**src/rtl/uart_tx_ctrl.sv**
```systemverilog
// UART transmit controller: pulls one word per frame from a TX FIFO and
// serialises it as start bit, DataWidth data bits (LSB first) and a stop bit.
module uart_tx_ctrl #(
  parameter int DataWidth = 8,
  parameter int BaudDiv   = 868
) (
  input  logic                 clk_i,
  input  logic                 rst_i,
  input  logic                 en_i,
  input  logic                 fifo_empty_i,
  input  logic [DataWidth-1:0] fifo_rd_data_i,
  output logic                 fifo_rd_en_o,
  output logic                 tx_o,
  output logic                 busy_o,
  output logic                 done_o
);

  localparam int DivWidth = $clog2(BaudDiv);
  localparam int BitWidth = $clog2(DataWidth + 1);

  typedef enum logic [2:0] {
    IDLE,
    FETCH,
    LOAD,
    START,
    DATA,
    STOP
  } state_e;

  state_e                 state_q, state_d;
  logic [DivWidth-1:0]    baud_q, baud_d;
  logic [BitWidth-1:0]    bit_q, bit_d;
  logic [DataWidth-1:0]   shift_q, shift_d;
  logic                   tx_q, tx_d;

  logic baud_end;
  logic last_bit;

  assign baud_end = (baud_q == DivWidth'(BaudDiv - 1));
  assign last_bit = (bit_q == BitWidth'(DataWidth - 1));

  always_ff @(posedge clk_i or posedge rst_i) begin
    if (rst_i) begin
      state_q <= IDLE;
      baud_q  <= '0;
      bit_q   <= '0;
      shift_q <= '0;
      tx_q    <= 1'b1;
    end else begin
      state_q <= state_d;
      baud_q  <= baud_d;
      bit_q   <= bit_d;
      shift_q <= shift_d;
      tx_q    <= tx_d;
    end
  end

  always_comb begin
    state_d = state_q;
    baud_d  = baud_q;
    bit_d   = bit_q;
    shift_d = shift_q;
    tx_d    = 1'b1;

    case (state_q)
      IDLE: begin
        baud_d = '0;
        bit_d  = '0;
        // The empty flag only matters here; once FETCH is entered the read is committed.
        if (en_i && !fifo_empty_i) begin
          state_d = FETCH;
        end
      end
      FETCH: begin
        state_d = LOAD;
      end
      LOAD: begin
        shift_d = fifo_rd_data_i;
        baud_d  = '0;
        state_d = START;
      end
      START: begin
        if (baud_end) begin
          baud_d  = '0;
          bit_d   = '0;
          state_d = DATA;
        end else begin
          baud_d = baud_q + DivWidth'(1);
        end
      end
      DATA: begin
        if (baud_end) begin
          baud_d  = '0;
          shift_d = shift_q >> 1;
          if (last_bit) begin
            bit_d   = '0;
            state_d = STOP;
          end else begin
            bit_d = bit_q + BitWidth'(1);
          end
        end else begin
          baud_d = baud_q + DivWidth'(1);
        end
      end
      STOP: begin
        if (baud_end) begin
          baud_d  = '0;
          state_d = IDLE;
        end else begin
          baud_d = baud_q + DivWidth'(1);
        end
      end
      default: begin
        state_d = IDLE;
      end
    endcase

    // Line level is registered, so it is derived from where the FSM is going next.
    case (state_d)
      START:   tx_d = 1'b0;
      DATA:    tx_d = shift_d[0];
      default: tx_d = 1'b1;
    endcase
  end

  assign fifo_rd_en_o = (state_q == FETCH);
  assign busy_o       = (state_q != IDLE);
  assign done_o       = (state_q == STOP) && baud_end;
  assign tx_o         = tx_q;

endmodule
```
**config.mk**
```make
export PLATFORM = ihp-sg13g2
export DESIGN_NAME = uart_tx_ctrl
export DESIGN_NICKNAME = d
export VERILOG_FILES = /design/src/rtl/uart_tx_ctrl.sv
export SDC_FILE = /design/constraint.sdc
export NUM_CORES = 1
export LEC_CHECK = 0
export BUFFER_PORTS_ARGS = -buffer_cell sg13g2_buf_2
export CAP_MARGIN = 20
export CORE_ASPECT_RATIO = 0.7
export CORE_UTILIZATION = 40
export CTS_CLUSTER_SIZE = 8
export DETAILED_ROUTE_END_ITERATION = 10
export GPL_TIMING_DRIVEN = 0
export PLACE_DENSITY_LB_ADDON = 0.2
export SLEW_MARGIN = 0
export SYNTH_ARGS = -nofsm -noshare
export SYNTH_HDL_FRONTEND = slang
export SYNTH_SLANG_ARGS = --single-unit
export TNS_END_PERCENT = 100
```
**constraint.sdc**
```tcl
create_clock -name clk_i -period 1.5 [get_ports clk_i]
set_clock_uncertainty 0.1 [all_clocks]
set_input_delay 0.075 -clock clk_i [delete_from_list [all_inputs] [get_ports clk_i]]
set_output_delay 0.075 -clock clk_i [all_outputs]
set_load 0.01 [all_outputs]
```
==> metrics, run 1 <==
status=finished, final reports clean; R2R depth=8; Clock Sinks=26; Seq cells post-synth=26; mux contribution to synthesized area=1.35%; drt initial violations=114; Metal4 WL post-DR=272 µm; initial antenna violation count=0; Metal2 WL=2.51 mm; first-pass GRT wire length=8.55 mm; max incr delay on CP=0.23 ns; residual DRC count=0; slew at the pin with the worst max-slew slack=0.240 ns; compound-cell area share of the yosys netlist=19.4%; Final period util=96.2%; share of layout cells above drive strength 1=18.9%; register area share after synthesis=47.3%; syn_area_per_cell=15.1 µm²; Final #Nets=240; final setup violation count=0; Routed WL per cell=23.1 µm; Rows=17; core area=0.00626 mm²; total track usage=5.45%; critical path arrival=1.39 ns; syn_nets=190; DIE AREA=0.0138 mm²; Die W=133 µm; Final min period=1.44 ns; P&R area growth vs syn=19.8%; Cell variety after synth=27; # Max-Cap Violations=0; relative slew slack=90.4%; Slew Viols, Final=0; crit path max-delay cell type=dfrbpq_1; CP max FO=8; WP buf/inv=3; Critical Path RT=1.45 ns; Post-Syn Instances=178; CP Launch Type=flop; WL final=5.27 mm; Well Taps=0; largest family of logic cells by synthesized area=simple AND/OR/NAND/NOR gates; vias in the first global route=1481; clock slew at reported path FFs=0.06 ns; die height=104 µm; clock latency on the worst-skew pair=0.20 ns; vias per cell=6.55; H-tree depth=2; type of the tightest min-delay check=primary input to flop; crit path cell chain=and2_2 > buf_8 > and4_1 > buf_1 > buf_4 > nand3_1 > nand2b_1 > a221oi_1; Synth Cell Area=0.00269 mm²; max frequency=0.693 GHz; Peak VDD IR=4.47 mV; Placer Congestion=0.472; number of top-level pins=16; WP depth=8; leak pwr=206 nW; TritonCTS clock tree=done; crit end category=flop; input/output buffers=15; Cell Pwr Density=383 mW/mm²; Clock Path Buffers=2; WHS=0.0794 ns; Crit path max-delay family=simple AND/OR/NAND/NOR gates; Worst Setup Path Type=flop to flop; initial core utilization=43.0%; total number of vias=1493; hold depth=4; Congestion Overflow GR=0; max-fanout violation count=0; root buffer cell=buf_4; DR pass1 iterations=4; Simple-Gate Fraction of Synth Area=24.5%; final setup margin=0.0572 ns; Post-DP HPWL=3.89 mm; yosys warns=1; dpl ws=-0.117 ns; CTS Buf Count=5; XOR/XNOR Fraction of Synth Area=0%; largest net degree at the start of global routing=9; ANT cells=0; Metal3 WL post-DR=2.48 mm; Final ANT Viol Nets=0; final count of hold timing violations=0
[sequential cells by signal, summed over array words and instances, names as in the netlist]
name     cells
baud_q      10
shift_q      8
bit_q        4
state_q      3
tx_o         1
[layer usage]
metal	share of wire, %	global-route usage (%)
Metal5	0.038	0
Metal4	5.2	0.584
Metal3	47	8.99
Metal2	48	12.7
[synthesized netlist by cell type, drive strengths merged]
cell type  number  share of area [%]
a21o            3                1.4
a21oi          12                4.2
a221oi          4                2.2
a22oi           7                2.8
and2            6                2.1
and4            3                1.6
buf             9                4.1
dfrbpq         26                 47
inv            16                3.3
mux2            2                1.3
nand2          19                5.1
nand2b          4                1.3
nand3           8                2.7
nand4           7                2.8
nor2            8                2.2
nor2b           8                2.7
nor3            7                2.4
nor4            2                1.2
o21ai          26                8.8
or2             1               0.34
[report_power, final]
part	total [mW]	switching, mW	internal (mW)
logic	0.0401	0.0169	0.0232
clock network	0.279	0.151	0.127
registers	0.915	0.00357	0.912
total	1.23	0.172	1.06
[worst reg2reg max path: cells and delay by family (launching register included)]
kind / cells / stage delay, ns
AOI/OAI and AO/OA: 1 / 0.13
DFF: 1 / 0.23
buffers and inverters: 3 / 0.31
and+or+nand+nor: 4 / 0.52
[layout make-up]
type | count | area, µm²
sequential | 26 | 1280
inverter | 16 | 88.9
fill | 376 | 3040
timing repair buffer | 43 | 423
clock buffer | 5 | 72.6
buffer | 9 | 111
multi-input combinational | 127 | 1240
clock inverter | 2 | 10.9
[what timing repair did]
item / in CTS / in global routing
endpoints found under the setup margin: 16 / 19
pin swaps: 1 / 2
hold buffers: 6 / 1
hold endpoints to repair: 6 / 1
resized for setup: 6 / 9
setup buffers: 2 / 9
[final timing paths]
kind                                       startpoint                    to  slack (ns)
worst max-delay path            baud_q[1]$_DFFE_PP0P_  bit_q[2]$_DFFE_PP0P_        0.06
min in group asynchronous                       rst_i  state_q[1]$_DFF_PP0_        0.16
worst min-delay path                fifo_rd_data_i[0]  shift_q[0]$_DFF_PP0_        0.08
worst min register to register   bit_q[3]$_DFFE_PP0P_  bit_q[3]$_DFFE_PP0P_        0.18
worst max register to register  baud_q[1]$_DFFE_PP0P_  bit_q[2]$_DFFE_PP0P_        0.06
max in group asynchronous                       rst_i  shift_q[0]$_DFF_PP0_        0.56
[cell families after synthesis]
| group | Yosys count |
|---|---|
| simple gates | 73 |
| compound gates | 52 |
| flops | 26 |
| buf+inv | 25 |
| mux | 2 |
[cell usage in the layout, fill, tap and decap left out, types with 7 or more instances in the layout]
cell            n
nor2_1          8
nand4_1         7
buf_4           8
buf_2          21
dlygate4sd3_1   7
nor3_1          7
o21ai_1        26
inv_1          17
a21oi_1        10
nand2_1        19
dfrbpq_1       24
nand3_1         8
a22oi_1         7
buf_1          19
[metrics by stage]
stage | setup TNS, ns | total power [mW] | utilization, % | std cells | area [µm²]
after CTS | 0 | 1.24 | 49.8 | 218 | 3120
final | 0 | 1.23 | 51.5 | 228 | 3220
after global placement | 0 | 0.950 | 45.1 | 193 | 2830
after floorplan | 0 | 0.937 | - | 178 | 2690
after global routing | -0.00378 | 1.27 | 51.5 | 228 | 3220
after detailed placement | -0.686 | 0.954 | 46.3 | 203 | 2900
No activity file was read; power rests on OpenSTA's default activity.
==> inputs of run 2 (changes only) <==
--- a/config.mk
+++ b/config.mk
@@ -13,6 +13,7 @@
 export DETAILED_ROUTE_END_ITERATION = 10
 export GPL_TIMING_DRIVEN = 0
 export PLACE_DENSITY_LB_ADDON = 0.2
+export REMOVE_ABC_BUFFERS = 1
 export SLEW_MARGIN = 0
 export SYNTH_ARGS = -nofsm -noshare
 export SYNTH_HDL_FRONTEND = slang
==> run 2 against run 1 <==
Effect of this change:
- first-iteration DRC count shrank 7.0%
- sequential share of layout area is 1.5 points higher
- clock-buffer cell count is the same
- final area decreased by 3.9%
- total power shrank 0.11%
- cell count decreased by 5.3%
- non-clock buffer count shrank 12
- largest power group unchanged
- critical path type unchanged
- combinational power rose by 1%
- highest routed layer is now Metal4
==> metrics, run 2 (synthesis gave the netlist of run 1 again) <==
Cell Pwr Density=398 mW/mm² (+3.9%); Metal3 WL post-DR=2.34 mm (-5.8%); Congestion Overflow GR=0 (unchanged); core area=0.00626 mm² (unchanged); status=finished, final reports clean; leak pwr=210 nW (+1.7%); # Max-Cap Violations=0 (unchanged); total track usage=5.24% (-0.21 points); design area=0.00310 mm² (-3.9%); Slew Viols, Final=0 (unchanged); register-to-register setup slack=0.06 ns (about the same); critical hold path startpoint=fifo_rd_data_i[0]; input/output buffers=15 (unchanged); final setup margin=0.0571 ns (-0.0000534 ns); crit path cell chain=and2_2 > and4_2 > buf_4 > nand4_1 > a221oi_1 > a21o_1; share of layout cells above drive strength 1=17.6% (-1.3 points); max reg flops=10 (unchanged); DIE AREA=0.0138 mm² (unchanged); clock latency on the worst-skew pair=0.20 ns (about the same); TritonCTS clock tree=done; crit path launch=baud_q[0]$_DFFE_PP0P_; PnR Total Power=1.23 mW (-0.11%); max-fanout violation count=0 (unchanged); Crit path max-delay family=simple AND/OR/NAND/NOR gates; CTS Buf Count=5 (unchanged); critical path arrival=1.42 ns (+0.03 ns); Comb pwr share=3.3% (about the same); fin cells=216 (-5.3%); vias in the first global route=1445 (-2.4%); clock slew at reported path FFs=0.05 ns (about the same); WL final=5.14 mm (-2.5%); Top reg by flops=baud_q; DP Area=0.00280 mm² (-3.6%); Sw Share=13.9% (about the same); Final ANT Viol Nets=0 (unchanged); initial antenna violation count=0 (unchanged); Rows=17 (unchanged); commonest cells after routing, fill and taps aside=o21ai_1, dfrbpq_1, nand2_1, buf_2, inv_1; top flop regs=baud_q: 10 flops, shift_q: 8 flops, bit_q: 4 flops; Post-DP HPWL=3.68 mm (-5.5%); type of the tightest min-delay check=primary input to flop; Critical Path RT=1.48 ns (+0.03 ns); final setup violation count=0 (unchanged); Worst Setup Path Type=flop to flop; sequential share of power=74.1% (about the same); Well Taps=0 (unchanged); Clock Sinks=26 (unchanged); number of top-level pins=16 (unchanged); H-tree depth=2 (unchanged); dpl ws=-0.150 ns (-0.0336 ns); first-pass GRT wire length=8.22 mm (-3.8%); root buffer cell=buf_4; die height=104 µm (unchanged); total number of vias=1378 (-7.7%); Peak VDD IR=2.88 mV (-36%); Die W=133 µm (unchanged); crit path max-delay cell type=dfrbpq_1; largest net degree at the start of global routing=9 (unchanged); Routed WL per cell=23.8 µm (+2.9%); relative slew slack=90.5% (about the same); CP max FO=8 (unchanged); Placer Congestion=0.484 (+2.5%); initial core utilization=43.0% (unchanged); crit end category=flop; Clock Path Buffers=2 (unchanged); Metal4 WL post-DR=31 µm (-89%); ANT cells=0 (unchanged); DR pass1 iterations=4 (unchanged); Metal2 WL=2.77 mm (+10%); max incr delay on CP=0.24 ns (about the same); residual DRC count=0 (unchanged); Int Pwr=1.06 mW (about the same); Final period util=96.2% (about the same); placed cells=195 (-3.9%); slew at the pin with the worst max-slew slack=0.239 ns (-0.000806 ns); Final #Nets=228 (-5.0%); Psw=0.171 mW (-0.18%); Clock Power Share=22.6% (about the same); Final min period=1.44 ns (+0.0000534 ns); WP buf/inv=1 (-2); P&R area growth vs syn=15.2%; final count of hold timing violations=0 (unchanged); vias per cell=6.38 (-2.6%); drt initial violations=106 (-7.0%); max frequency=0.693 GHz (about the same); FF-to-FF Start=baud_q[0]$_DFFE_PP0P_; CP Launch Type=flop
run 2: power groups by stage:
stage,Sequential (mW),Clock [mW],Combinational [mW]
final,0.914,0.279,0.0405
after global routing,0.913,0.310,0.0445
after CTS,0.913,0.289,0.0394
after global placement,0.925,0,0.0253
after detailed placement,0.925,0,0.0297
after floorplan,0.924,0,0.0132
run 2: layout make-up:
cell class	instances	area, µm²
fillers	379	3160
flip-flops and latches	26	1270
multi-input cells	127	1240
clock buffers	5	72.6
repair buffers	40	410
clock inverters	2	10.9
inverters	16	88.9
run 2: path summary, 6_finish.rpt:
path / endpoint / depth (start not counted)
setup reg to reg: tx_o$_DFF_PP1_ / 6
hold reg to reg: bit_q[3]$_DFFE_PP0P_ / 2
hold / removal: shift_q[0]$_DFF_PP0_ / 4
setup / recovery: tx_o$_DFF_PP1_ / 6
min in group asynchronous: state_q[1]$_DFF_PP0_ / 4
max in group asynchronous: bit_q[3]$_DFFE_PP0P_ / 4
run 2: through the flow:
step	util (%)	hold WS, ns	setup TNS, ns
final	49.5	0.0675	0
after global routing	49.5	0.0806	-0.0183
after CTS	48.0	0.00116	0
after detailed placement	44.7	0.141	-0.970
after global placement	43.4	0.137	-0.876
after floorplan	-	0.0706	0
run 2: tightest hold or removal path, delay by kind of cell:
kind	cells	cell delay (ns)
simple gates	1	0.04
compound gates	2	0.16
buf+inv	1	0.06
run 2: layer usage:
metal | track usage [%] | up-vias | part of all wire (%)
Metal1 | - | 724 | -
Metal4 | 0 | 0 | 0.60
Metal5 | 0 | - | 0
Metal3 | 8.60 | 12 | 46
Metal2 | 12.9 | 642 | 54
run 2: repair_timing:
action / 4_1_cts / 5_1_grt
setup buffers: 2 / 5
resized for setup: 3 / 9
gates cloned: 0 / 0
hold buffers: 6 / 1
endpoints found under the hold margin: 6 / 1
setup endpoints to repair: 13 / 21
pin swaps: 2 / 1
